File: config.mk
export PLATFORM = asap7
export DESIGN_NAME = wb_xbar_dec
export DESIGN_NICKNAME = d
export VERILOG_FILES = /design/src/rtl/wb_xbar_dec.sv
export SDC_FILE = /design/constraint.sdc
export NUM_CORES = 1
export LEC_CHECK = 0
export BUFFER_PORTS_ARGS = -buffer_cell BUFx2_ASAP7_75t_R
export CORE_MARGIN = 1
export CORE_UTILIZATION = 30
export CORNER = WC
export DETAILED_ROUTE_END_ITERATION = 8
export GPL_TIMING_DRIVEN = 0
export HOLD_SLACK_MARGIN = 8.0
export PLACE_DENSITY = 0.59
export SLEW_MARGIN = 25
export SYNTH_ARGS = -nofsm -noshare
export SYNTH_HDL_FRONTEND = slang
export SYNTH_SLANG_ARGS = --single-unit
export TNS_END_PERCENT = 20
File: constraint.sdc
# times in ps, capacitances in fF
create_clock -name clk_i -period 980 [get_ports clk_i]
set_input_delay 98 -clock clk_i [delete_from_list [all_inputs] [get_ports clk_i]]
set_output_delay 98 -clock clk_i [all_outputs]
set_load 10 [all_outputs]
File: src/rtl/wb_xbar_dec.sv
// Single-master Wishbone decoder with registered slave strobe and registered response mux.
// Define WB_XBAR_TIMEOUT_EN to terminate accesses to silent slaves with err_o after TIMEOUT cycles.
module wb_xbar_dec #(
    parameter int                 NUM_SLAVES = 12,
    parameter int                 ADDR_W     = 8,
    parameter int                 SEL_W      = 4,
    parameter int                 DATA_W     = 8,
    parameter int                 TIMEOUT    = 255,
    parameter logic [DATA_W-1:0]  ERR_DATA   = 8'hFF
) (
    input  logic                          clk_i,
    input  logic                          rst_i,
    input  logic                          stb_i,
    input  logic                          we_i,
    input  logic [ADDR_W-1:0]             adr_i,
    input  logic [DATA_W-1:0]             dat_i,
    output logic [DATA_W-1:0]             dat_o,
    output logic                          ack_o,
    output logic                          err_o,
    output logic                          busy_o,
    output logic [NUM_SLAVES-1:0]         s_stb_o,
    output logic                          s_we_o,
    output logic [ADDR_W-SEL_W-1:0]       s_adr_o,
    output logic [DATA_W-1:0]             s_dat_o,
    input  logic [NUM_SLAVES*DATA_W-1:0]  s_dat_i,
    input  logic [NUM_SLAVES-1:0]         s_ack_i
);
    localparam int OFF_W = ADDR_W - SEL_W;

    if (NUM_SLAVES < 1 || NUM_SLAVES > 16 || TIMEOUT < 1 || TIMEOUT > 65535) begin : g_param_chk
        $error("wb_xbar_dec: parameter out of range");
    end

    typedef enum logic [1:0] {IDLE, ACTIVE, RESP} state_t;

    state_t                  r_state;
    state_t                  w_next;
    logic [SEL_W-1:0]        w_idx;
    logic [SEL_W-1:0]        r_idx;
    logic                    w_mapped;
    logic                    w_sel_ack;
    logic                    w_timeout;
    logic [DATA_W-1:0]       w_sel_dat;
    logic [NUM_SLAVES-1:0]   w_onehot;

    logic [DATA_W-1:0]       r_dat;
    logic                    r_ack;
    logic                    r_err;
    logic [NUM_SLAVES-1:0]   r_s_stb;
    logic                    r_s_we;
    logic [OFF_W-1:0]        r_s_adr;
    logic [DATA_W-1:0]       r_s_dat;

    assign w_idx    = adr_i[ADDR_W-1 -: SEL_W];
    assign w_mapped = (int'(w_idx) < NUM_SLAVES);

    // Only the latched slave's ack/data are visible; stray acks from others never reach the FSM.
    always_comb begin
        w_sel_ack = 1'b0;
        w_sel_dat = '0;
        w_onehot  = '0;
        for (int n = 0; n < NUM_SLAVES; n++) begin
            if (r_idx == SEL_W'(n)) begin
                w_sel_ack = s_ack_i[n];
                w_sel_dat = s_dat_i[n*DATA_W +: DATA_W];
            end
            w_onehot[n] = (w_idx == SEL_W'(n));
        end
    end

`ifdef WB_XBAR_TIMEOUT_EN
    localparam int CNT_W = $clog2(TIMEOUT + 1);

    logic [CNT_W-1:0] r_cnt;

    always_ff @(posedge clk_i or posedge rst_i) begin
        if (rst_i) begin
            r_cnt <= '0;
        end else if (r_state == IDLE) begin
            r_cnt <= '0;
        end else if (r_state == ACTIVE && !w_sel_ack && r_cnt != CNT_W'(TIMEOUT)) begin
            r_cnt <= r_cnt + 1'b1;
        end
    end

    // The edge that takes the counter to TIMEOUT ends the access; an ack at that edge wins.
    assign w_timeout = (r_state == ACTIVE) && !w_sel_ack && (r_cnt == CNT_W'(TIMEOUT - 1));
`else
    assign w_timeout = 1'b0;
`endif

    always_ff @(posedge clk_i or posedge rst_i) begin
        if (rst_i) begin
            r_state <= IDLE;
        end else begin
            r_state <= w_next;
        end
    end

    always_comb begin
        w_next = r_state;
        case (r_state)
            IDLE:    if (stb_i) w_next = w_mapped ? ACTIVE : RESP;
            ACTIVE:  if (w_sel_ack || w_timeout) w_next = RESP;
            RESP:    w_next = IDLE;
            default: w_next = IDLE;
        endcase
    end

    always_ff @(posedge clk_i or posedge rst_i) begin
        if (rst_i) begin
            r_idx   <= '0;
            r_dat   <= '0;
            r_ack   <= 1'b0;
            r_err   <= 1'b0;
            r_s_stb <= '0;
            r_s_we  <= 1'b0;
            r_s_adr <= '0;
            r_s_dat <= '0;
        end else begin
            r_ack <= 1'b0;
            r_err <= 1'b0;
            case (r_state)
                IDLE: begin
                    if (stb_i) begin
                        r_idx   <= w_idx;
                        r_s_we  <= we_i;
                        r_s_adr <= adr_i[OFF_W-1:0];
                        r_s_dat <= dat_i;
                        if (w_mapped) begin
                            r_s_stb <= w_onehot;
                        end else begin
                            r_err <= 1'b1;
                            r_dat <= ERR_DATA;
                        end
                    end
                end
                ACTIVE: begin
                    if (w_sel_ack) begin
                        r_s_stb <= '0;
                        r_ack   <= 1'b1;
                        r_dat   <= w_sel_dat;
                    end else if (w_timeout) begin
                        r_s_stb <= '0;
                        r_err   <= 1'b1;
                        r_dat   <= ERR_DATA;
                    end
                end
                default: ;
            endcase
        end
    end

    assign dat_o   = r_dat;
    assign ack_o   = r_ack;
    assign err_o   = r_err;
    assign busy_o  = (r_state != IDLE);
    assign s_stb_o = r_s_stb;
    assign s_we_o  = r_s_we;
    assign s_adr_o = r_s_adr;
    assign s_dat_o = r_s_dat;

endmodule

### Word-level counts from Yosys, hierarchy flattened

Cells that the tools add are included.

| storage, ports and cells | value |
|---|---|
| register bits | 41 |
| bits in latches | 0 |
| RAM bits | 0 |
| ROM bits | 0 |
| input bits | 128 |
| output and inout bits | 36 |
| word-level logic and storage cells | 87 |
| memories kept | 0 |

| operators by class | value |
|---|---|
| $add $sub $neg | 0 |
| multipliers | 0 |
| divide/modulo/power cells | 0 |
| order comparisons | 1 |
| equality and inequality tests | 27 |
| shift-type cells | 0 |
| multiplexer cells | 41 |
| bitwise logic cells | 0 |
| reduce and logical (&&, ||, !) cells | 9 |

Operators by type and width:

| cell | number |
|---|---|
| $mux 8 | 15 |
| $mux 12 | 3 |
| $eq 4x3->1 const B | 8 |
| $eq 4x4->1 const B | 8 |
| $pmux 12 s2 | 1 |
| $mux 1 | 17 |
| $eq 4x2->1 const B | 4 |
| $pmux 8 s2 | 1 |
| $eq 4x1->1 const B | 2 |
| $logic_not 4->1 | 2 |
| $ne 2x2->1 const B | 4 |
| $reduce_and 4->1 | 2 |
| $mux 2 | 3 |
| $lt 4x4->1 const B | 1 |
| $pmux 2 s2 | 1 |
| $reduce_and 2->1 | 2 |
| $reduce_bool 2->1 | 2 |
| $eq 2x1->1 const B | 1 |
| $logic_not 2->1 | 1 |

### Logic depth before layout (Yosys ltp)

Gate-level depths: netlist of run 1.

| logic depth | value |
|---|---|
| depth after elaboration | 15 |
| depth in mapped cells | 10 |
| mapped depth without buffers | 7 |

### Worst setup path before layout of run 1

OpenSTA, ideal clock, no wires.

| path | value |
|---|---|
| path type | reg2reg |
| start point | register r_idx[1] |
| end point | register r_s_stb[10], in the netlist s_stb_o[10] |
| setup time | 33.3 ps |
| data arrival time | 476.6 ps |
| data required time | 946.7 ps |
| slack | 470.1 ps |
| cell stages (with the launch flop) | 10 |
| cell sequence | DFFASRHQNx1 INVx2 AOI21x1 OA33x2 AO221x1 AO21x1 NAND2x1 BUFx2 AO32x1 BUFx2 |

| between the ends | value |
|---|---|
| longest elaborated chain between the ends | 15 |

RTL lines:

| element | line | text |
|---|---|---|
| start, declared | 39 | `logic [SEL_W-1:0] r_idx;` |
| start signal, assigned | 126 | `r_idx <= w_idx;` |
| $logic_not 4->1 | 63 | `if (r_idx == SEL_W'(n)) begin` |
| $mux 1 (11 in series) | 63 |  |
| $mux 1 * | 63 |  |
| $ne 2x2->1 (no line) * | -- |  |
| $reduce_and 4->1 (no line) * | -- |  |
| end signal, assigned | 131 | `r_s_stb <= w_onehot;` |
| end, declared | 49 | `logic [NUM_SLAVES-1:0] r_s_stb;` |

Every way passes the cells marked *; elsewhere a longest branch is shown, timed or not.
A chain may end at the register's enable or synchronous reset.

### Worst setup path after layout of run 1

| path | value |
|---|---|
| start point | register r_idx[1] |
| end point | register r_s_stb[5], in the netlist s_stb_o[5] |

The elaborated chain is that of the path after synthesis.

==> run_results.csv, run 1 <==
group,metric,value,unit
worst_setup_path,max_stage_delay,136,ps
global_routing,via_count_of_the_first_global_routing_pass,4146,
floorplanning,std_cell_rows,44,
route,route.final.wire_length,1320,um
logic_synthesis,synth_warnings,1,
cells_and_area,syn_to_final_growth,40.9,%
logic_synthesis,synthesis.area_per_instance,0.124,um2
power,post-layout-total-power,0.313,mW
sta,setup-tns-final,0,ps
power,power_per_cell_area,5170,nW/um2
worst_setup_path,regToRegSetupSlack,400,ps
global_routing,groute.usage.overall,8.07,%
worst_setup_path,worst-r2r-cell-count,9,
floorplanning,core_area,142,um2
logic_synthesis,synthArstFlopShare,100,%
sta,fin_ws,400,ps
logic_synthesis,number_of_unique_standard_cell_types_used_by_synthesis,31,
worst_setup_path,critical_path.slowest_cell,"DFFASRHQNx1_ASAP7_75t_R",
floorplanning,io_pins,164,
cells_and_area,fin_util,42.7,%
clock_tree,cts_setup_buffers,0,
global_routing,grt_max_degree,23,
logic_synthesis,largest_area_contributor_in_the_netlist,"DFFASRHQNx1_ASAP7_75t_R",
worst_setup_path,cp.required,1033,ps
clock_tree,cts_tree,"built",
sta,slew_violations,0,
clock_tree,cts.clk_slew.worst_paths,36,ps
power,ir_worst_vdd,0.992,mV
place,routabilityCongestion,0.563,
place,dp_cell_count,639,
route,post-route-drc-count,0,
worst_setup_path,largest_delay_share_family_worst_path,"compound AO/OA/AOI/OAI gates",
route,route.antenna.remaining_nets,0,
cells_and_area,layout.cell_area.non_filler,60.5,um2
worst_setup_path,critPathArrivalTime,632,ps
worst_setup_path,critPathKind,"register to register",
route,wl_per_cell,2.05,um
place,post-place-ws,420,ps
sta,final_period_minus_worst_setup_slack,580,ps
hold_path,worstHoldPathType,"input pin to asynchronous set/reset pin",
sta,clock-skew-final,5.21,ps
worst_setup_path,startpoint_type,"register",
clock_tree,ctsHtreeMaxLevel,2,
sta,report.final.setup_viol,0,
worst_setup_path,critical_path.cell_chain,"INVx2 -> AOI21x1 -> OA33x2 -> AO221x1 -> AO21x1 -> NAND2x1 -> BUFx2 -> AO32x1 -> BUFx3",
clock_tree,clk_latency,81,ps
clock_tree,post_cts_resize_count,0,
logic_synthesis,synth-xor-area-share,0,%
logic_synthesis,syn_inst,347,
logic_synthesis,post_synth_instance_area,42.9,um2
logic_synthesis,synth_compound_gate_area_share,30.6,%
clock_tree,clock_tree.buffer_depth,2,
floorplanning,initial_standard_cell_utilization_of_the_core,30.3,%
logic_synthesis,seq_cells_post_synth,41,
clock_tree,cts-buffers-inserted,5,
job,max_cap_viol_count,0,
worst_setup_path,critical_path.max_fanout,10,
place,post_dp_cell_area,59.4,um2
cells_and_area,diode_insertion_count_for_antenna_repair,0,
logic_synthesis,leading_register_cell_type_out_of_synthesis,"DFFASRHQNx1_ASAP7_75t_R",
sta,transition_time_at_the_pin_with_the_least_slew_margin,106,ps
floorplanning,fp.dieH,14.0,um
logic_synthesis,yosysSeqAreaShare,36.2,%
sta,fin_worst_hold_slack,33.0,ps
logic_synthesis,yosysMostFrequentCell,"INVx1_ASAP7_75t_R",
route,dr.first_iter.drc_count,115,
route,vias_per_cell,6.58,
sta,timing.slew.headroom,66.9,%
worst_setup_path,cp.buffers_inverters,3,
floorplanning,floorplan.die.width,14.0,um
route,dr.pass1.iters,4,
global_routing,grt-ovfl-total,0,
power,power_leakage,654,nW
sta,final_min_period_over_clock_period,59.2,%
worst_setup_path,worstReg2RegStart,"r_idx[1]",
cells_and_area,post_route_cells_drive_above_1_share,48.3,%
worst_setup_path,crit_path_end_kind,"register",
sta,fmax,1720,MHz
cells_and_area,layoutNonFillerInstCount,647,
clock_tree,clock_tree.root_cell,"BUFx4_ASAP7_75t_R",
clock_tree,cts_hold_buffers,0,
logic_synthesis,synth_cell_count_leaders,"45 x INVx1_ASAP7_75t_R, 42 x AO21x1_ASAP7_75t_R, 41 x DFFASRHQNx1_ASAP7_75t_R, 34 x OA21x2_ASAP7_75t_R, 26 x AND3x1_ASAP7_75t_R",
worst_setup_path,worst_r2r_endpoint,"s_stb_o[5]",
place,port-buffer-count,163,
logic_synthesis,synth_top_cell_area_share,36.2,%
logic_synthesis,synth_comb_area_leader,"compound AO/OA/AOI/OAI gates",
cells_and_area,finish.net_count,686,
logic_synthesis,post_synth_main_area_contributors,"DFFASRHQNx1_ASAP7_75t_R 36%, AO21x1_ASAP7_75t_R 8.6%, OA21x2_ASAP7_75t_R 8.1%",
sta,rsz0062_at_grt,"false",
outcome,outcome,"completed",
logic_synthesis,post_synth_fa_ha_maj_area_fraction,0,%
route,vias,4255,
global_routing,grt_first_pass_wirelength,2000,um
sta,hold_viol,0,
place,post-dp-hpwl,1100,um
clock_tree,tritoncts_num_sinks,41,
logic_synthesis,synth_simple_gate_area_share,21.4,%
floorplanning,fp.dieArea,195,um2
where the power goes:
group	leakage, nW	internal (mW)	total [mW]	switching, mW
registers	98.5	0.0582	0.0652	0.00688
logic	536	0.0879	0.219	0.131
clock network	19.1	0.0159	0.0285	0.0126
per-layer routing:
metal  routed length [um]  vias up  track usage (%)
M6                      0        0                0
M1                      -     1615                -
M2                    477     2210             16.8
M5                     97        0             3.65
M7                      0        -                0
M3                    579      325             15.0
M4                    170      105             4.21
cell families after synthesis:
kind of cell / Yosys count
AOI/OAI and AO/OA: 120
buffers and inverters: 83
DFF: 41
other: 1
and+or+nand+nor: 102
sequential cells by signal, indices dropped and copies added (netlist names):
| signal | cells |
|---|---|
| s_stb_o | 12 |
| s_adr_o | 4 |
| r_state | 2 |
| dat_o | 8 |
| s_dat_o | 8 |
| err_o | 1 |
| ack_o | 1 |
| s_we_o | 1 |
| r_idx | 4 |
how the worst max path moves through the flow:
stage                   from           to  slack [ps]  depth (start not counted)
floorplan           r_idx[1]  s_stb_o[10]         470                          9
global placement    r_idx[1]   s_stb_o[9]         422                          9
detailed placement  r_idx[1]   s_stb_o[9]         420                          9
CTS                 r_idx[1]  s_stb_o[10]         411                          9
global route        r_idx[1]  s_stb_o[10]         387                          9
finish              r_idx[1]   s_stb_o[5]         400                          9
area by class of cell:
| type | instances | area, um2 |
|---|---|---|
| fillers | 785 | 81.3 |
| multi-input cells | 222 | 22.3 |
| flip-flops and latches | 41 | 15.5 |
| repair buffers | 164 | 12.1 |
| plain buffers | 34 | 2.83 |
| well taps | 88 | 2.57 |
| inverters | 49 | 2.25 |
| tie cells | 41 | 1.79 |
| clock buffers | 8 | 1.06 |
cell usage in the layout, fill, tap and decap left out, types with 5 or more instances in the layout:
cell type / count
BUFx3_ASAP7_75t_R: 11
OR3x1_ASAP7_75t_R: 24
NOR2x1_ASAP7_75t_R: 6
BUFx4_ASAP7_75t_R: 5
NAND2x1_ASAP7_75t_R: 16
TIEHIx1_ASAP7_75t_R: 41
AO21x1_ASAP7_75t_R: 42
AND3x1_ASAP7_75t_R: 26
AO221x1_ASAP7_75t_R: 11
AND4x1_ASAP7_75t_R: 11
OA21x2_ASAP7_75t_R: 34
DFFASRHQNx1_ASAP7_75t_R: 41
AND2x2_ASAP7_75t_R: 15
AO222x2_ASAP7_75t_R: 5
INVx1_ASAP7_75t_R: 44
BUFx2_ASAP7_75t_R: 183
AO32x1_ASAP7_75t_R: 17
No activity file was read; power rests on OpenSTA's default activity.
==> run 2: changes to the inputs <==
Settings changed: ABC_AREA set to 1, PLACE_DENSITY 0.59 to 0.57.
Clock period 980 ps to 560 ps, I/O delays scaled along.
==> run 2 against run 1 <==
Compared with the run above:
- sequential share of layout area decreased by 3.6 points
- cell area increased by 16%
- clock power increased by 51%
- count of clock-buffer cells in the layout down 2
- critical path type unchanged
- register-to-register slack worse by 370 ps
==> run_results.csv, run 2 <==
group,metric,value,unit
outcome,outcome,"completed",
sta,final_min_period_over_clock_period,95.5,%
sta,final_period_minus_worst_setup_slack,535,ps
worst_setup_path,crit_path_end_kind,"register",
worst_setup_path,startpoint_type,"register",
clock_tree,ctsHtreeMaxLevel,2,
global_routing,grt_max_degree,17,
clock_tree,cts_tree,"built",
worst_setup_path,critical_path.slowest_cell,"DFFASRHQNx1_ASAP7_75t_R",
cells_and_area,finish.net_count,763,
clock_tree,tritoncts_num_sinks,41,
place,port-buffer-count,163,
global_routing,groute.usage.overall,7.76,%
worst_setup_path,cp.buffers_inverters,4,
cells_and_area,layoutNonFillerInstCount,730,
route,vias,4274,
power,post-layout-total-power,0.617,mW
logic_synthesis,syn_inst,390,
place,post-dp-hpwl,1160,um
clock_tree,clock_tree.root_cell,"BUFx4_ASAP7_75t_R",
cells_and_area,leading_cell_types_in_the_layout_fill_and_taps_excluded,"198 x BUFx2_ASAP7_75t_R, 54 x INVx1_ASAP7_75t_R, 47 x NAND2x1_ASAP7_75t_R",
logic_synthesis,synth_warnings,1,
place,dp_cell_count,689,
floorplanning,floorplan.die.width,14.9,um
sta,fin_ws,25.2,ps
global_routing,grt-ovfl-total,0,
logic_synthesis,leading_register_cell_type_out_of_synthesis,"DFFASRHQNx1_ASAP7_75t_R",
floorplanning,io_pins,164,
route,vias_per_cell,5.85,
logic_synthesis,synth_top_cell_area_share,31.2,%
route,dr.first_iter.drc_count,68,
clock_tree,clock_tree.buffer_depth,2,
logic_synthesis,synthArstFlopShare,100,%
route,dr.pass1.iters,3,
logic_synthesis,yosysMostFrequentCell,"INVx1_ASAP7_75t_R",
cells_and_area,syn_to_final_growth,40.7,%
power,power_per_cell_area,8790,nW/um2
logic_synthesis,largest_area_contributor_in_the_netlist,"DFFASRHQNx1_ASAP7_75t_R",
job,max_cap_viol_count,0,
floorplanning,std_cell_rows,47,
power,power_leakage,750,nW
worst_setup_path,critPathKind,"register to register",
sta,transition_time_at_the_pin_with_the_least_slew_margin,147,ps
sta,rsz0062_at_grt,"false",
logic_synthesis,number_of_unique_standard_cell_types_used_by_synthesis,33,
global_routing,via_count_of_the_first_global_routing_pass,4324,
sta,slew_violations,0,
sta,hold_viol,0,
place,post-place-ws,-18.9,ps
clock_tree,clk_latency,82,ps
floorplanning,fp.dieH,14.9,um
worst_setup_path,critical_path.cell_chain,"BUFx6f -> NOR2x1 -> BUFx2 -> AND2x2 -> AOI21x1 -> INVx1 -> OAI21x1 -> AOI21x1 -> OAI21x1 -> AOI21x1 -> BUFx12f -> NAND2x2 -> NAND2x2",
worst_setup_path,critPathArrivalTime,589,ps
global_routing,grt_first_pass_wirelength,2230,um
logic_synthesis,post_synth_main_area_contributors,"DFFASRHQNx1_ASAP7_75t_R 31%, NAND2x2_ASAP7_75t_R 10%, NAND2x1_ASAP7_75t_R 8.4%",
worst_setup_path,critical_path.max_fanout,10,
logic_synthesis,yosysSeqAreaShare,31.2,%
sta,timing.slew.headroom,54.1,%
cells_and_area,diode_insertion_count_for_antenna_repair,0,
floorplanning,initial_standard_cell_utilization_of_the_core,30.6,%
logic_synthesis,synth_cell_count_leaders,"55 x INVx1_ASAP7_75t_R, 48 x NAND2x1_ASAP7_75t_R, 41 x DFFASRHQNx1_ASAP7_75t_R, 35 x NAND2x2_ASAP7_75t_R, 28 x NOR2x1_ASAP7_75t_R",
cells_and_area,mostFrequentLayoutCell,"BUFx2_ASAP7_75t_R",
route,route.antenna.remaining_nets,0,
floorplanning,fp.dieArea,222,um2
power,ir_worst_vdd,1.91,mV
logic_synthesis,seq_cells_post_synth,41,
floorplanning,core_area,163,um2
worst_setup_path,largest_delay_share_family_worst_path,"buffers and inverters",
clock_tree,cts.clk_slew.worst_paths,37,ps
worst_setup_path,max_stage_delay,97,ps
place,routabilityCongestion,0.557,
sta,fmax,1870,MHz
sta,clock-skew-final,5.38,ps
clock_tree,cts-buffers-inserted,5,
cells_and_area,fill_cells,889,
worst_setup_path,crit_path_frequent_cell,"AOI21x1_ASAP7_75t_R",
logic_synthesis,synthesis.area_per_instance,0.128,um2
sta,fin_worst_hold_slack,15.1,ps
hold_path,worstHoldPathType,"input pin to register",
route,route.final.wire_length,1380,um
cells_and_area,fin_util,43.0,%
cells_and_area,number_of_flip_flops_in_the_largest_register,12,
sta,report.final.setup_viol,0,
logic_synthesis,post_synth_instance_area,49.9,um2
route,wl_per_cell,1.89,um
worst_setup_path,cp.required,614,ps
route,post-route-drc-count,0,
cells_and_area,post_route_cells_drive_above_1_share,46.5,%
[run 2: cell types whose count changed in the layout (fill, tap and decap cells not counted), sizes merged, moves of 13 or more]
cell	before	now
AND3	26	8
AO32	17	2
INV	49	63
OAI21	1	27
AO21	42	29
OA21	34	1
AND5	0	18
NOR2	6	33
NAND2	16	83
[run 2: layout make-up]
| type | count | area (um2) | share of cell area (%) |
|---|---|---|---|
| Inverter | 61 | 2.81 | 4.01 |
| Clock inverter | 2 | 0.146 | 0.208 |
| Sequential cell | 41 | 15.5 | 22.1 |
| Tie cell | 41 | 1.79 | 2.55 |
| Multi-Input combinational cell | 274 | 30.0 | 42.7 |
| Tap cell | 94 | 2.74 | 3.90 |
| Buffer | 13 | 1.59 | 2.26 |
| Clock buffer | 6 | 0.714 | 1.02 |
| Timing Repair Buffer | 198 | 14.9 | 21.2 |
[run 2: metrics by stage]
step                      TNS (ps)  instance area [um2]
after CTS                        0                 69.5
after floorplan                  0                 51.6
after global routing             0                 70.2
after detailed placement      -340                 66.6
final                            0                 70.2
after global placement        -285                 66.3
[run 2: cells by family (layout without fill, tap and decap cells)]
| group | count (synthesis) | count (layout) | share of synthesized area, % |
|---|---|---|---|
| and+or+nand+nor | 194 | 194 | 41.9 |
| AOI/OAI and AO/OA | 80 | 80 | 18.1 |
| buffers and inverters | 74 | 280 | 8.77 |
| DFF | 41 | 41 | 31.2 |
| other | 1 | 41 | 0.0877 |
[run 2: worst paths after layout]
kind                       cells after the start        from          to  slack, ps
max                                           13    r_idx[0]  s_stb_o[4]         25
min                                            2    adr_i[7]    r_idx[3]         15
max reg2reg                                   13    r_idx[0]  s_stb_o[4]         25
min reg2reg                                    3  s_stb_o[3]  s_stb_o[3]         96
max in group asynchronous                      6       rst_i    r_idx[3]        399
min in group asynchronous                      4       rst_i  s_dat_o[4]         35
[run 2: per-layer routing]
metal / routed length [um] / share of wire [%] / GRT usage (%) / vias up
M7: 0 / 0 / 0 / -
M6: 0 / 0 / 0 / 0
M5: 46 / 3.3 / 2.07 / 0
M4: 208 / 15 / 5.66 / 57
M3: 606 / 44 / 14.0 / 279
M2: 519 / 38 / 16.5 / 2203
M1: - / - / - / 1735
[run 2: worst register-to-register path, delay by kind of cell (launching register included)]
family | cells | stage delay [ps]
buf+inv | 4 | 164
simple gates | 4 | 109
compound gates | 5 | 137
flops | 1 | 97
[run 2: report_power, final]
group / leakage (nW) / internal (mW) / switching (mW)
clock: 14.6 / 0.0197 / 0.0232
combinational: 646 / 0.163 / 0.294
sequential: 90.0 / 0.102 / 0.0146
[run 2: repair_timing]
action,CTS,global route
endpoints found under the setup margin,20,18
pin swaps,1,4
endpoints found under the hold margin,26,0
setup buffers,8,10
hold buffers,15,0
resized for setup,1,0
==> run 3: changes to the inputs <==
Settings changed: CTS_BUF_LIST set to BUFx16f_ASAP7_75t_R.
==> run 3 against run 2 <==
Compared with the run above:
- via count is 2.3% lower
- worst hold slack better by 1.7 ps
- critical endpoint is now s_stb_o[5]
- global-route usage is 0.081 points lower
- count of clock-buffer cells in the layout is 1 lower
- cell count is 2.3% lower
- largest power group unchanged
- sequential power hardly changed
- combinational power hardly changed
- flip-flop and latch count stayed put
- power is 5.3% higher
- clock power is 81% higher
- first-iteration DRC count is 8.8% lower
==> run_results.csv, run 3 (synthesized netlist as in run 2, its figures left out) <==
group,metric,value,unit
sta,hold_viol,0,
sta,timing.slew.headroom,54.0,%
cells_and_area,diode_insertion_count_for_antenna_repair,0,
floorplanning,core_area,163,um2
clock_tree,cts.clk_slew.worst_paths,16,ps
route,dr.first_iter.drc_count,62,
floorplanning,fp.dieH,14.9,um
global_routing,grt_max_degree,17,
floorplanning,fp.dieArea,222,um2
power,power.share.combinational,70.0,%
route,dr.pass1.iters,4,
route,vias,4176,
global_routing,grt-ovfl-total,0,
floorplanning,io_pins,164,
sta,fin_worst_hold_slack,16.9,ps
hold_path,worstHoldPathType,"input pin to asynchronous set/reset pin",
sta,rsz0062_at_grt,"false",
clock_tree,tritoncts_num_sinks,41,
cells_and_area,fill_cells,891,
outcome,outcome,"completed",
worst_setup_path,critical_path.max_fanout,10,
cells_and_area,layoutNonFillerInstCount,713,
worst_setup_path,startpoint_type,"register",
clock_tree,cts_tree,"built",
worst_setup_path,cp.required,582,ps
sta,clock-skew-final,3.47,ps
route,wl_per_cell,1.92,um
floorplanning,initial_standard_cell_utilization_of_the_core,30.6,%
cells_and_area,syn_to_final_growth,40.2,%
clock_tree,clock_tree.buffer_depth,2,
clock_tree,clock_tree.root_cell,"BUFx16f_ASAP7_75t_R",
worst_setup_path,cp.buffers_inverters,2,
cells_and_area,post_route_cells_drive_above_1_share,45.1,%
place,post-dp-hpwl,1160,um
sta,report.final.setup_viol,0,
worst_setup_path,critical_path.slowest_cell,"DFFASRHQNx1_ASAP7_75t_R",
worst_setup_path,crit_path_end_kind,"register",
sta,final_period_minus_worst_setup_slack,539,ps
floorplanning,floorplan.die.width,14.9,um
route,vias_per_cell,5.86,
worst_setup_path,max_stage_delay,114,ps
global_routing,grt_first_pass_wirelength,2210,um
cells_and_area,finish.net_count,746,
route,route.final.wire_length,1370,um
clock_tree,clk_latency,56,ps
sta,transition_time_at_the_pin_with_the_least_slew_margin,147,ps
place,dp_cell_count,689,
worst_setup_path,critical_path.cell_chain,"BUFx3 -> NAND2x2 -> NOR2x2 -> AOI22x1 -> AND3x2 -> OAI21x1 -> AOI21x1 -> BUFx6f -> OAI21x1 -> NAND2x2",
cells_and_area,mostFrequentLayoutCell,"BUFx2_ASAP7_75t_R",
worst_setup_path,critPathArrivalTime,561,ps
power,power.clock.fraction,11.9,%
clock_tree,ctsHtreeMaxLevel,2,
power,power.share.sequential,18.1,%
route,route.antenna.remaining_nets,0,
power,power_leakage,756,nW
floorplanning,std_cell_rows,47,
place,port-buffer-count,163,
worst_setup_path,critPathKind,"register to register",
power,switching_power_as_a_share_of_total_power,51.6,%
sta,final_min_period_over_clock_period,96.3,%
worst_setup_path,largest_delay_share_family_worst_path,"simple AND/OR/NAND/NOR gates",
route,post-route-drc-count,0,
power,power.switching,0.336,mW
sta,slew_violations,0,
clock_tree,cts-buffers-inserted,5,
power,internal-power,0.314,mW
cells_and_area,leading_cell_types_in_the_layout_fill_and_taps_excluded,"181 x BUFx2_ASAP7_75t_R, 54 x INVx1_ASAP7_75t_R, 47 x NAND2x1_ASAP7_75t_R",
global_routing,via_count_of_the_first_global_routing_pass,4235,
global_routing,groute.usage.overall,7.68,%
job,max_cap_viol_count,0,
place,routabilityCongestion,0.557,
power,power_per_cell_area,9300,nW/um2
sta,fmax,1860,MHz
power,ir_worst_vdd,2.18,mV
cells_and_area,number_of_flip_flops_in_the_largest_register,12,
## run 3: changes by cell type in the layout (fill, tap and decap cells not counted), sizes merged
cell,before,now
BUF,217,199
INV,63,64
## run 3: repair_timing
action                     in CTS  in global routing
setup buffers                   8                  8
pin swaps                       1                  3
hold buffers                    0                  0
setup endpoints to repair      20                 11
gates resized for setup         1                  0
## run 3: final timing paths
check	start	end	cells past startpoint	slack, ps
worst min register to register	s_stb_o[3]	s_stb_o[3]	3	98
worst max register to register	r_idx[1]	s_stb_o[5]	10	21
worst max-delay path	r_idx[1]	s_stb_o[5]	10	21
max in group asynchronous	rst_i	dat_o[4]	4	423
min in group clk_i	dat_i[2]	s_dat_o[2]	2	32
worst min-delay path	rst_i	s_dat_o[4]	2	17
## run 3: worst register-to-register path, stage delays in order, from the launching register on
cell                     delay (ps)
DFFASRHQNx1_ASAP7_75t_R         114
BUFx3_ASAP7_75t_R                47
NAND2x2_ASAP7_75t_R              36
NOR2x2_ASAP7_75t_R               56
AOI22x1_ASAP7_75t_R              34
AND3x2_ASAP7_75t_R               56
OAI21x1_ASAP7_75t_R              29
AOI21x1_ASAP7_75t_R              35
BUFx6f_ASAP7_75t_R               49
OAI21x1_ASAP7_75t_R              26
NAND2x2_ASAP7_75t_R              23
## run 3: layout make-up
cell class | instances | area (um2) | share of cell area (%)
Clock buffer | 5 | 1.60 | 2.29
Multi-Input combinational cell | 274 | 30.0 | 42.9
Sequential cell | 41 | 15.5 | 22.2
Tie cell | 41 | 1.79 | 2.57
Clock inverter | 3 | 0.204 | 0.292
Timing Repair Buffer | 181 | 13.6 | 19.5
Buffer | 13 | 1.59 | 2.27
Inverter | 61 | 2.81 | 4.03
Tap cell | 94 | 2.74 | 3.92
## run 3: layer usage
layer | global-route usage [%] | up-vias | wire (um)
M1 | - | 1701 | -
M6 | 0 | 0 | 0
M3 | 13.9 | 255 | 595
M7 | 0 | - | 0
M4 | 5.71 | 55 | 207
M2 | 16.4 | 2165 | 523
M5 | 1.83 | 0 | 44
## run 3: power by group through the flow
stage	logic (mW)	clock network, mW	registers (mW)
6_report	0.455	0.0776	0.118
3_5_place_dp	0.435	0	0.125
2_1_floorplan	0.362	0	0.123
5_1_grt	0.476	0.0812	0.119
4_1_cts	0.454	0.0788	0.118
3_3_place_gp	0.432	0	0.125
## run 3: through the flow
stage	util, %	setup WS [ps]	TNS [ps]	power, mW	cell area (um2)
2_1_floorplan	-	34.0	0	0.485	51.6
3_3_place_gp	40.6	-15.1	-285	0.556	66.3
3_5_place_dp	40.9	-18.9	-340	0.560	66.6
4_1_cts	42.5	19.5	0	0.651	69.3
5_1_grt	42.9	0.634	0	0.676	69.9
6_report	42.9	21.0	0	0.650	69.9
